$ cat src/rtl/io_port_bridge.sv
// io_port_bridge: host-side endpoint of the core's 16-bit IN/OUT ports.
//   Output path: every core OUT write (cpu_out_we_i) is pushed into an output FIFO
//   that the host drains with a valid/ready handshake (host_rx_*).
//   Input path: host words (host_tx_*) are buffered in an input FIFO whose head
//   is presented to the core on cpu_in_o and popped by cpu_in_rd_i.
//   Sticky error flags: out_ovf_o (OUT write dropped on a full FIFO) and
//   in_udf_o (IN read of an empty FIFO); cleared by clr_err_i.
// Ports:
//   clk_i, rst_ni         clock, synchronous active-low reset
//   cpu_out_i/_we_i       core OUT word and strobe
//   cpu_in_o/_rd_i        input FIFO head and core consume strobe
//   cpu_in_avail_o        input FIFO non-empty
//   host_rx_data/valid_o, host_rx_ready_i   output FIFO drain side
//   host_tx_data/valid_i, host_tx_ready_o   input FIFO fill side
//   out_level_o, in_level_o                 FIFO occupancies
//   out_ovf_o, in_udf_o, clr_err_i          sticky error flags and clear
module io_port_bridge #(
  parameter int unsigned DataW    = 16,
  parameter int unsigned OutDepth = 4,
  parameter int unsigned InDepth  = 4
) (
  input  logic                        clk_i,
  input  logic                        rst_ni,
  input  logic [DataW-1:0]            cpu_out_i,
  input  logic                        cpu_out_we_i,
  output logic [DataW-1:0]            cpu_in_o,
  input  logic                        cpu_in_rd_i,
  output logic                        cpu_in_avail_o,
  output logic [DataW-1:0]            host_rx_data_o,
  output logic                        host_rx_valid_o,
  input  logic                        host_rx_ready_i,
  input  logic [DataW-1:0]            host_tx_data_i,
  input  logic                        host_tx_valid_i,
  output logic                        host_tx_ready_o,
  output logic [$clog2(OutDepth):0]   out_level_o,
  output logic [$clog2(InDepth):0]    in_level_o,
  output logic                        out_ovf_o,
  output logic                        in_udf_o,
  input  logic                        clr_err_i
);

  localparam int unsigned OutAw = $clog2(OutDepth);
  localparam int unsigned InAw  = $clog2(InDepth);
  localparam int unsigned OutLw = OutAw + 1;
  localparam int unsigned InLw  = InAw + 1;
  localparam logic [OutLw-1:0] OutFullLvl = OutLw'(OutDepth);
  localparam logic [InLw-1:0]  InFullLvl  = InLw'(InDepth);

  logic [DataW-1:0] out_mem_q [OutDepth];
  logic [OutAw-1:0] out_wptr_q, out_rptr_q;
  logic [OutLw-1:0] out_level_q, out_level_d;

  logic [DataW-1:0] in_mem_q [InDepth];
  logic [InAw-1:0]  in_wptr_q, in_rptr_q;
  logic [InLw-1:0]  in_level_q, in_level_d;

  logic out_ovf_q, out_ovf_d;
  logic in_udf_q, in_udf_d;

  logic out_full, out_push, out_pop, out_ovf_set;
  logic in_nempty, in_push, in_pop, in_udf_set;

  // Handshake outputs are forced low while reset is asserted, so the host never
  // sees a partial transfer during a reset that lands mid-stream.
  always_comb begin
    out_full        = (out_level_q == OutFullLvl);
    in_nempty       = (in_level_q != '0);

    host_rx_valid_o = rst_ni && (out_level_q != '0);
    host_rx_data_o  = out_mem_q[out_rptr_q];
    host_tx_ready_o = rst_ni && (in_level_q != InFullLvl);
    cpu_in_avail_o  = rst_ni && in_nempty;
    cpu_in_o        = cpu_in_avail_o ? in_mem_q[in_rptr_q] : '0;

    out_pop     = host_rx_valid_o && host_rx_ready_i;
    // A full FIFO still accepts a write when the host drains in the same cycle.
    out_push    = cpu_out_we_i && (!out_full || out_pop);
    out_ovf_set = cpu_out_we_i && out_full && !out_pop;

    in_push     = host_tx_valid_i && host_tx_ready_o;
    in_pop      = cpu_in_rd_i && in_nempty;
    // Empty-FIFO reads flag underflow even if a host word arrives that cycle;
    // the new word is stored, not bypassed to the core.
    in_udf_set  = cpu_in_rd_i && !in_nempty;

    out_level_d = out_level_q + OutLw'(out_push) - OutLw'(out_pop);
    in_level_d  = in_level_q + InLw'(in_push) - InLw'(in_pop);

    // Setting wins over clearing in the same cycle.
    out_ovf_d = out_ovf_set ? 1'b1 : (clr_err_i ? 1'b0 : out_ovf_q);
    in_udf_d  = in_udf_set  ? 1'b1 : (clr_err_i ? 1'b0 : in_udf_q);

    out_level_o = out_level_q;
    in_level_o  = in_level_q;
    out_ovf_o   = out_ovf_q;
    in_udf_o    = in_udf_q;
  end

  always_ff @(posedge clk_i) begin
    if (!rst_ni) begin
      out_wptr_q  <= '0;
      out_rptr_q  <= '0;
      out_level_q <= '0;
      in_wptr_q   <= '0;
      in_rptr_q   <= '0;
      in_level_q  <= '0;
      out_ovf_q   <= 1'b0;
      in_udf_q    <= 1'b0;
      for (int i = 0; i < int'(OutDepth); i++) out_mem_q[i] <= '0;
      for (int i = 0; i < int'(InDepth); i++)  in_mem_q[i]  <= '0;
    end else begin
      if (out_push) begin
        out_mem_q[out_wptr_q] <= cpu_out_i;
        out_wptr_q            <= out_wptr_q + 1'b1;
      end
      if (out_pop) out_rptr_q <= out_rptr_q + 1'b1;
      if (in_push) begin
        in_mem_q[in_wptr_q] <= host_tx_data_i;
        in_wptr_q           <= in_wptr_q + 1'b1;
      end
      if (in_pop) in_rptr_q <= in_rptr_q + 1'b1;
      out_level_q <= out_level_d;
      in_level_q  <= in_level_d;
      out_ovf_q   <= out_ovf_d;
      in_udf_q    <= in_udf_d;
    end
  end

endmodule

$ cat config.mk
export PLATFORM = ihp-sg13g2
export DESIGN_NAME = io_port_bridge
export DESIGN_NICKNAME = d
export VERILOG_FILES = /design/src/rtl/io_port_bridge.sv
export SDC_FILE = /design/constraint.sdc
export NUM_CORES = 1
export LEC_CHECK = 0
export ABC_AREA = 1
export BUFFER_PORTS_ARGS = -buffer_cell sg13g2_buf_2
export CAP_MARGIN = 20
export CORE_MARGIN = 22
export CORE_UTILIZATION = 46
export CTS_CLUSTER_DIAMETER = 100
export DETAILED_ROUTE_END_ITERATION = 12
export PLACE_DENSITY = 0.7
export SLEW_MARGIN = 10
export SYNTH_ARGS = -nofsm -noshare
export SYNTH_HDL_FRONTEND = slang
export SYNTH_SLANG_ARGS = --single-unit
$ cat constraint.sdc
create_clock -name clk_i -period 1.24 [get_ports clk_i]
set_input_delay 0.186 -clock clk_i [delete_from_list [all_inputs] [get_ports clk_i]]
set_output_delay 0.186 -clock clk_i [all_outputs]
set_load 0.1 [all_outputs]
; ---- Yosys cells after proc, flatten, opt, wreduce, memory -nomap -nowiden
; Memory sizes are Yosys's and may differ from the RTL's. A register that Yosys moved wholly into a read port is not among the register bits.
; Cells that the tools add are included.
[classes]
n_addsub = 8
multipliers = 0
div = 0
n_lt_le_gt_ge = 0
n_eq_ne = 2
shifts = 0
mux = 21
n_bitwise = 0
n_reduce_logical = 20
[ops]
columns = op, count
row1 = $mux W16, 3
row2 = $reduce_or A16 Y1, 2
row3 = $mux W1, 12
row4 = $mux W2, 6
row5 = $logic_and A1 B1 Y1, 10
row6 = $add A2 B1 Y2 const B, 4
row7 = $add A3 B1 Y3, 2
row8 = $reduce_bool A3 Y1, 2
row9 = $sub A3 B1 Y3, 2
row10 = $reduce_bool A2 Y1, 2
row11 = $eq A3 B3 Y1 const B, 1
row12 = $logic_not A1 Y1, 3
row13 = $ne A3 B3 Y1 const B, 1
row14 = $logic_or A1 B1 Y1, 1
[totals]
ff_bits = 16
latchBits = 0
ramBits = 128
romBits = 0
inputBits = 39
word_cells = 61
mem_count = 2
[memory_table]
columns = memory, depth, word_bits, read_ports, rd_clocked_by_memory_dff, wr, line
row1 = in_mem_q, 4, 16, 1, 1, 4, 53  ; logic [DataW-1:0] in_mem_q [InDepth];
row2 = out_mem_q, 4, 16, 1, 1, 4, 49  ; logic [DataW-1:0] out_mem_q [OutDepth];

; ---- Logic depth before layout (Yosys ltp)
; Gate-level depths: netlist of the first run.
[logic_depth]
word_depth = 10
ltp_mapped = 12
ltp_nobuf = 11

; ---- Worst setup path before layout of the first run
; Ideal clock, no wire load.
[synth_timing]
path_kind = register -> output
from = reg in_level_q[1] (netlist: in_level_o[1])
to = out cpu_in_o[10]
arrival_ps = 2405
slack_ps = -1351
stages_incl_launch_ff = 6
n_path_buf = 1
path_cell_list = dfrbpq_1 -> nor3_1 -> nor2_1 -> inv_1 -> buf_1 -> a21oi_1
[synth_between]
elab_chain_cells = 3
[synth_rtl]
columns = item, line
row1 = from (decl), 55  ; logic [InLw-1:0] in_level_q, in_level_d;
row2 = from (signal assigned), 123  ; in_level_q <= in_level_d;
row3 = $reduce_bool A3 Y1, 67  ; in_nempty = (in_level_q != '0);
row4 = $logic_and A1 B1 Y1, 72  ; cpu_in_avail_o = rst_ni && in_nempty;
row5 = named net cpu_in_avail_o, 28  ; output logic cpu_in_avail_o,
row6 = $mux W16, 73  ; cpu_in_o = cpu_in_avail_o ? in_mem_q[in_rptr_q] : '0;
row7 = to (decl), 26  ; output logic [DataW-1:0] cpu_in_o,
; The timed path passes the listed nets, and every way through them passes these cells.

==> metrics.txt, run 1 <==
Worst Hold End=out_mem_q[2][15]; setup TNS=-4956 ps; Max Cap Violations=0; Tot Pwr=approximately 18 mW; violated checks=fanout limit, setup timing; max-fanout violation count=1; Area after DPL=around 0.017 mm^2; Die Y=around 210 um; Buf/Inv on CP=3; Port-buffer cells=81; FMAX=slightly above 0.7 GHz; HPWL Detailed=19790 um; vias in the first global route=roughly 6600; WP data arrival=1220 ps; worst setup margin=-161.2 ps; Fin. Hold Viols=0; cell area power density=864.7 mW/mm^2; Crit Path Max Fanout=8; RSZ-0062 raised after global routing=yes; synthesized area=~0.013 mm^2; first-pass GRT wire length=between 40000 and 50000 um; Clock Sinks=between 100 and 150; Worst Skew=~5 ps; worst skew pair latency=370 ps; actual slew at the worst max-slew pin=just under 300 ps; area leader, netlist=dfrbpq_1; final max-slew violation count=0; number of fill cells=1197; largest net degree at the start of global routing=17; yosys warns=1; Synth area leaders=dfrbpq_1 56%, nand2_1 13%, o21ai_1 8.4%, a21oi_1 6.1%, inv_1 4.1%; Reg-to-Reg End=out_mem_q[3][14]; clk buf depth=3; crit path cell chain=buf_8 -> inv_16 -> nand2_1 -> a22oi_1 -> buf_16; antenna-violating nets left=0; reg2reg start=out_level_o[1]; final worst-path cycle share=113.0%; GR Overflow Total=0; Initial Util=around 47%; TritonRoute pass-1 iters=4; routed length per instance=between 20 and 25 um; Mapped Cells=between 800 and 900; Rel. slew slack=between 80% and 90%; # diodes=0; placed insts=about 1100; worst hold slack=19.72 ps; Layout Nets=roughly 1300; Syn Area/Cell=15.30 um^2; sequential fraction of the synthesis area=between 50% and 60%; Crit path depth=5; Final Non-Filler Cells=1252; TAP cells=0; initial antenna violation count=0; Die W=212.1 um; post-route core utilization=72.91%; Remaining DRCs=0; CP top delay family=buffers and inverters; WS Path Type=reg2out; Synth top area share=around 56%; DR vias/cell=around 5; TritonCTS Buffers=~50; Total GRT Usage=under 10%; post-route design area=slightly above 0.02 mm^2; worst path required time=about 1100 ps; Clk pin slew, worst setup/hold paths=20 ps; HP Class=in2reg; status=complete, but fails checks; H-tree depth=5; global placer's final weighted congestion=~0.52; register bit total from synthesis=148; FF-to-FF path depth=11; Hold Startpoint=cpu_out_i[15]; Placement Setup Slack=-47.32 ps; peak supply drop=between 10 and 15 mV; CTS tree=done; flop-to-flop setup slack=-70 ps; Layout area overhead=56.66%; slowest stage delay, CP=between 200 and 300 ps; worst hold stages=3; initial DRC count=about 270; Root Buffer=buf_8; Finish-stage setup viols=57; die area=between 0.04 and 0.05 mm^2; share of cells above drive strength 1=between 30% and 40%; Critical Path Source Type=flip-flop; Core Region=0.02794 mm^2; row count=44; crit path max-delay cell type=a22oi_1; Final min period=between 1000 and 1500 ps; IO Pins=82; total number of vias=6404; Routed WL=between 20000 and 30000 um; Distinct cells, synth=26; CP Capture Type=primary output; static leakage=680.5 nW
[cells by family after synthesis]
family	count (synthesis)	share of synthesized area [%]
AO/OA/AOI/OAI	226	16.06
XOR/XNOR	5	0.5581
buffers and inverters	148	7.312
flip-flops	148	55.76
multiplexers	16	2.233
other	1	0.05581
AND/OR/NAND/NOR	306	18.03
[flip-flops by register name, indices dropped and copies added (netlist names), named ones only]
register     count
in_mem_q        64
out_mem_q       64
in_level_o       3
out_level_o      3
in_rptr_q        2
in_wptr_q        2
out_rptr_q       2
out_wptr_q       2
in_udf_o         1
out_ovf_o        1
[Yosys cell counts, drive strengths merged]
cell    count
and3        1
and2        2
inv        99
xnor2       2
xor2        3
dfrbpq    148
o21ai     120
buf        49
a21o        1
nand3       7
a21oi      89
nor3       12
nand2b      1
or2         1
a22oi      16
tiehi       1
mux2       16
nand2     226
nor2       32
nor2b      24
[routing by layer]
metal	wire length [um]	track usage, %	vias to the layer above	share of wire, %
Metal2	16260	20.68	2787	57
Metal3	11810	13.12	95	41
Metal5	38	0	-	0.13
Metal1	-	-	3519	-
Metal4	519	0	3	1.8
[what timing repair did]
item | 4_1_cts | 5_1_grt
gates resized for setup | 71 | 145
endpoints found under the hold margin | 25 | 0
setup endpoints to repair | 45 | 135
setup buffers | 13 | 27
pin swaps | 29 | 39
hold buffers | 16 | 0
[placed cells by master (no fill, tap or decap), types with 2 or more instances in the layout]
cell type,n
tiehi,148
nand2_1,147
dfrbpq_1,138
o21ai_1,120
inv_1,100
buf_8,82
nand2_2,79
buf_2,65
buf_1,58
buf_16,56
a21oi_2,48
a21oi_1,41
nor2_1,24
a22oi_1,16
mux2_1,16
dlygate4sd3_1,16
buf_4,15
nor2b_1,14
nor2b_2,10
dfrbpq_2,10
nor2_2,8
nor3_1,8
nand3_1,7
inv_2,6
nor3_2,4
inv_4,4
xor2_1,3
and2_1,2
xnor2_1,2
[cell type report]
cell class                      instances  area (um^2)  area share (%)
Multi-Input combinational cell        553         5400           26.51
Timing Repair Buffer                  243         4460           21.89
Tie cell                              148         1074           5.273
Sequential cell                       148         7268           35.68
Clock buffer                           49         1504           7.383
Inverter                               99        600.6           2.948
Clock inverter                         12        65.32          0.3206
[worst max path at each step]
stage,start,to,slack (ps)
2_1_floorplan,in_level_o[2],cpu_in_o[10],-360
3_3_place_gp,rst_ni,in_mem_q[1][11],-20
3_5_place_dp,rst_ni,in_mem_q[1][11],-50
4_1_cts,flip-flop,host_rx_data_o[13],-200
5_1_grt,flip-flop,host_rx_data_o[3],-240
6_report,flip-flop,host_rx_data_o[3],-160
[power breakdown]
| group | total, mW | switching (mW) | internal [mW] |
|---|---|---|---|
| sequential | 7.33 | 0.218 | 7.11 |
| combinational | 4.74 | 2.59 | 2.16 |
| clock | 5.54 | 1.69 | 3.85 |
[tightest hold or removal path, stage by stage]
cell	delay, ps
buf_2	80
nand2_1	40
nand2_1	50
Note: power is estimated with default switching activity, not from simulation.
==> run 2, diff against run 1 <==
--- a/config.mk
+++ b/config.mk
@@ -13,6 +13,7 @@
 export CTS_CLUSTER_DIAMETER = 100
 export DETAILED_ROUTE_END_ITERATION = 12
 export PLACE_DENSITY = 0.7
+export SKIP_CTS_REPAIR_TIMING = 1
 export SLEW_MARGIN = 10
 export SYNTH_ARGS = -nofsm -noshare
 export SYNTH_HDL_FRONTEND = slang
==> run 2 against run 1 <==
Compared with the run above: the flow still finishes with violations (fanout limit, setup timing); die area stayed put; worst hold slack lost 4.1 ps; clock power rose by 0.7%; critical path depth stayed put; first-iteration DRC count down 0.75%; fmax down 2.2%; via count rose by 1.1%; critical endpoint is now host_rx_data_o[13].
==> metrics.txt, run 2 (synthesis results as in run 1) <==
die area=0.04500 mm^2 (unchanged); HPWL Detailed=19790 um (unchanged); share of cells above drive strength 1=30.46% (was 30.99%); Initial Util=46.54% (unchanged); final max-slew violation count=0 (unchanged); max-fanout violation count=1 (unchanged); HP Class=in2reg (unchanged); number of fill cells=1195 (was 1197); Max Cap Violations=0 (unchanged); Remaining DRCs=0 (unchanged); Tot Pwr=17.52 mW (was 17.61 mW); DR vias/cell=5.165 (was 5.115); # diodes=0 (unchanged); final worst-path cycle share=115.5% (was 113.0%); worst setup margin=-192.5 ps (was -161.2 ps); initial antenna violation count=0 (unchanged); Root Buffer=buf_8 (unchanged); initial DRC count=265 (was 267); CP top delay family=buffers and inverters (unchanged); WP data arrival=1250 ps (was 1220 ps); Buf/Inv on CP=3 (unchanged); crit path max-delay cell type=dfrbpq_2 (was a22oi_1); crit path cell chain=buf_8 -> buf_1 -> a21oi_2 -> a22oi_1 -> buf_16 (was buf_8 -> inv_16 -> nand2_1 -> a22oi_1 -> buf_16); slowest stage delay, CP=250 ps (about the same); TAP cells=0 (unchanged); violated checks=fanout limit, setup timing (unchanged); H-tree depth=5 (unchanged); status=complete, but fails checks (unchanged); worst skew pair latency=370 ps (about the same); Final Non-Filler Cells=1254 (was 1252); Die Y=212.1 um (unchanged); Clock power frac=31.8% (was 31.4%); largest net degree at the start of global routing=17 (unchanged); Final min period=1432 ps (was 1401 ps); row count=44 (unchanged); Rel. slew slack=87.91% (was 88.12%); Port-buffer cells=81 (unchanged); post-route design area=0.02030 mm^2 (was 0.02037 mm^2); Total GRT Usage=7.941% (was 8.237%); Layout Nets=1283 (was 1281); Layout area overhead=56.13% (was 56.66%); FF-to-FF path depth=12 (was 11); TritonCTS Buffers=49 (unchanged); Worst Skew=5.852 ps (was 4.988 ps); most common cell after layout, fill and taps aside=nand2_1 (was tiehi); Area after DPL=0.01700 mm^2 (unchanged); routed length per instance=23.19 um (was 22.87 um); clk buf depth=3 (unchanged); worst hold stages=3 (unchanged); static leakage=683.9 nW (was 680.5 nW); peak supply drop=13.43 mV (was 12.24 mV); CTS tree=done (unchanged); Crit path depth=5 (unchanged); Comb pwr share=26.3% (was 26.9%); Critical Path Source Type=flip-flop (unchanged); RSZ-0062 raised after global routing=yes (unchanged); vias in the first global route=6471 (was 6642); Finish-stage setup viols=50 (was 57); Clock Sinks=148 (unchanged); Fin. Hold Viols=0 (unchanged); placed insts=1136 (unchanged); cell area power density=862.9 mW/mm^2 (was 864.7 mW/mm^2); GR Overflow Total=0 (unchanged); actual slew at the worst max-slew pin=303.1 ps (was 298.0 ps); IO Pins=82 (unchanged); Crit Path Max Fanout=7 (was 8); global placer's final weighted congestion=0.5239 (unchanged); Core Region=0.02794 mm^2 (unchanged); CP Capture Type=primary output (unchanged); biggest regs=in_mem_q (64), out_mem_q (64) (unchanged); setup TNS=-5528 ps (was -4956 ps); first-pass GRT wire length=41440 um (was 43060 um); Die W=212.1 um (unchanged); Net Sw Frac=25.76% (was 25.52%); total number of vias=6477 (was 6404); internal power=13.01 mW (was 13.12 mW); commonest non-fill, non-tap cells in the layout=156 x nand2_1, 148 x tiehi, 138 x dfrbpq_1 (was 148 x tiehi, 147 x nand2_1, 138 x dfrbpq_1); Clk pin slew, worst setup/hold paths=30 ps (was 20 ps); worst hold slack=15.65 ps (was 19.72 ps); Routed WL=29080 um (was 28630 um); Seq pwr share=41.9% (was 41.6%); TritonRoute pass-1 iters=4 (unchanged); WS Path Type=reg2out (unchanged); FMAX=0.6981 GHz (was 0.7137 GHz); worst path required time=1050 ps (about the same); antenna-violating nets left=0 (unchanged); Psw=4.512 mW (was 4.495 mW)
-- run 2: area by class of cell --
type,instances,area [um^2],area share [%]
multi-input cells,553,5378,26.49
clock inverters,12,65.32,0.3217
clock buffers,49,1504,7.408
flip-flops and latches,148,7268,35.80
repair buffers,245,4422,21.78
tie cells,148,1074,5.290
inverters,99,591.5,2.913
-- run 2: stage by stage --
step,utilization (%),setup WS [ps]
5_1_grt,72.66,-272.2
3_5_place_dp,60.85,-47.32
4_1_cts,66.47,-322.5
6_report,72.66,-192.5
2_1_floorplan,-,-360.3
3_3_place_gp,60.85,-16.87
-- run 2: power groups by stage --
stage / Clock [mW] / Combinational [mW] / Sequential, mW
after CTS: 5.58 / 4.00 / 7.30
final: 5.58 / 4.61 / 7.34
after detailed placement: 0 / 3.98 / 7.35
after global placement: 0 / 3.94 / 7.34
after global routing: 5.85 / 4.87 / 7.37
after floorplan: 0 / 2.12 / 7.56
-- run 2: path summary, 6_finish.rpt --
check | startpoint | end | slack [ps]
max | flip-flop | host_rx_data_o[13] | -190
min | cpu_out_i[2] | out_mem_q[2][2] | 20
max reg2reg | out_level_o[0] | out_mem_q[3][14] | -90
min reg2reg | out_mem_q[0][12] | out_mem_q[0][12] | 280
-- run 2: routing by layer --
metal / share of wire, % / track usage (%) / vias to the layer above / routed length [um]
Metal5: 0 / 0 / - / 0
Metal4: 2.4 / 0 / 0 / 702
Metal3: 41 / 12.83 / 124 / 11970
Metal2: 56 / 19.70 / 2838 / 16400
Metal1: - / - / 3515 / -
-- run 2: worst register-to-register path, stage by stage, from the launching register on --
cell	delay, ps
dfrbpq_2	200
nor2_2	40
nand2_1	30
nand3_1	110
a21oi_2	100
buf_2	100
nand2_2	70
o21ai_1	150
buf_2	120
buf_8	100
buf_8	80
nand2_2	40
o21ai_1	60
==> run 3, diff against run 2 <==
--- a/config.mk
+++ b/config.mk
@@ -13,6 +13,7 @@
 export CTS_CLUSTER_DIAMETER = 100
 export DETAILED_ROUTE_END_ITERATION = 12
 export PLACE_DENSITY = 0.7
+export REMOVE_ABC_BUFFERS = 1
 export SKIP_CTS_REPAIR_TIMING = 1
 export SLEW_MARGIN = 10
 export SYNTH_ARGS = -nofsm -noshare
==> run 3 against run 2 <==
Compared with the run above: the flow still finishes with violations (fanout limit, setup timing); die area unchanged; core utilization down 2.5 points; highest routed layer unchanged; clock power decreased by 0.9%.
==> metrics.txt, run 3 (synthesis results as in run 1) <==
status=complete, but fails checks (unchanged); violated checks=fanout limit, setup timing (unchanged); Root Buffer=buf_8 (unchanged); total number of vias=6546 (was 6477); TAP cells=0 (unchanged); Max Cap Violations=0 (unchanged); worst setup margin=-176.2 ps (was -192.5 ps); Worst Skew=11.87 ps (was 5.852 ps); max-fanout violation count=1 (unchanged); DR WL Metal3=11710 um (was 11970 um); HP Class=in2reg (unchanged); CTS tree=done (unchanged); Rel. slew slack=89.70% (was 87.91%); TritonRoute pass-1 iters=4 (unchanged); static leakage=711.3 nW (was 683.9 nW); Area after DPL=0.01673 mm^2 (was 0.01700 mm^2); Clk pin slew, worst setup/hold paths=20 ps (was 30 ps); # diodes=0 (unchanged); TritonCTS Buffers=49 (unchanged); post-route core utilization=70.20% (was 72.66%); Core Region=0.02794 mm^2 (unchanged); flop-to-flop setup slack=-30 ps (was -90 ps); Die Y=212.1 um (unchanged); routed length per instance=22.78 um (was 23.19 um); final worst-path cycle share=114.2% (was 115.5%); first-pass GRT wire length=42260 um (was 41440 um); worst skew pair latency=370 ps (about the same); commonest non-fill, non-tap cells in the layout=221 x nand2_1, 148 x tiehi, 140 x dfrbpq_1 (was 156 x nand2_1, 148 x tiehi, 138 x dfrbpq_1); final max-slew violation count=0 (unchanged); Layout Nets=1267 (was 1283); Tot Pwr=17.37 mW (was 17.52 mW); Fin. Hold Viols=0 (unchanged); WS Path Type=reg2out (unchanged); most common cell after layout, fill and taps aside=nand2_1 (unchanged); antenna-violating nets left=0 (unchanged); Routed WL=28200 um (was 29080 um); Port-buffer cells=81 (unchanged); Initial Util=46.54% (unchanged); DR vias/cell=5.288 (was 5.165); HPWL Detailed=19990 um (was 19790 um); die area=0.04500 mm^2 (unchanged); initial DRC count=323 (was 265); Die W=212.1 um (unchanged); FMAX=0.7061 GHz (was 0.6981 GHz); Layout area overhead=50.84% (was 56.13%); largest net degree at the start of global routing=17 (unchanged); row count=44 (unchanged); WL Metal2=15510 um (was 16400 um); peak supply drop=27.86 mV (was 13.43 mV); vias in the first global route=6520 (was 6471); Crit Path Max Fanout=8 (was 7); cell area power density=885.7 mW/mm^2 (was 862.9 mW/mm^2); share of cells above drive strength 1=23.67% (was 30.46%); worst hold slack=13.62 ps (was 15.65 ps); Remaining DRCs=0 (unchanged); post-route design area=0.01962 mm^2 (was 0.02030 mm^2); GR Overflow Total=0 (unchanged); actual slew at the worst max-slew pin=258.2 ps (was 303.1 ps); Total GRT Usage=8.079% (was 7.941%); H-tree depth=5 (unchanged); Critical Path Source Type=flip-flop (unchanged); initial antenna violation count=0 (unchanged); worst path required time=1050 ps (about the same); DR WL Metal4=987 um (was 702 um); biggest regs=in_mem_q (64), out_mem_q (64) (unchanged); Final min period=1416 ps (was 1432 ps); WP data arrival=1230 ps (was 1250 ps); RSZ-0062 raised after global routing=yes (unchanged); Clock Sinks=148 (unchanged); CP Capture Type=primary output (unchanged); IO Pins=82 (unchanged); clk buf depth=3 (unchanged); Finish-stage setup viols=41 (was 50); global placer's final weighted congestion=0.5137 (was 0.5239)
run 3: critical path, cell delays in order, from the launching register on:
cell and delay [ps]:
dfrbpq_2 210, buf_8 100, buf_16 70, buf_16 60
a21oi_1 70, a22oi_1 190, buf_16 150
run 3: per-stage QoR:
step	worst slack, ps	std cells	TNS [ps]
floorplan	-1429	948	-118800
global placement	-25.27	1132	-36.48
detailed placement	-65.99	1133	-551.3
CTS	-385.8	1194	-12470
global route	-253.9	1238	-10540
finish	-176.2	1238	-4346
run 3: path summary, 6_finish.rpt:
| kind | start | endpoint | cells after the start |
|---|---|---|---|
| worst max-delay path | flip-flop | host_rx_data_o[10] | 6 |
| worst min-delay path | cpu_out_i[8] | out_mem_q[2][8] | 3 |
| worst max register to register | out_level_o[2] | out_mem_q[0][6] | 11 |
| worst min register to register | out_mem_q[2][4] | out_mem_q[2][4] | 2 |
run 3: final cells by class:
cell class,instances,area (um^2)
tie,148,1074
clock buffer,49,1504
clock inverter,12,65.32
fill,1250,8326
multi-input combinational,553,5091
sequential,148,7265
inverter,99,575.2
timing repair buffer,229,4041
run 3: metal layers:
| metal | up-vias | global-route usage [%] | part of all wire (%) |
|---|---|---|---|
| Metal1 | 3481 | - | - |
| Metal4 | 0 | 0 | 3.5 |
| Metal5 | - | 0 | 0 |
| Metal3 | 162 | 12.75 | 42 |
| Metal2 | 2903 | 20.44 | 55 |
run 3: where the power goes:
part	switching, mW	internal, mW
clock network	1.68	3.85
logic	2.55	2.00
registers	0.196	7.11
total	4.42	13.0
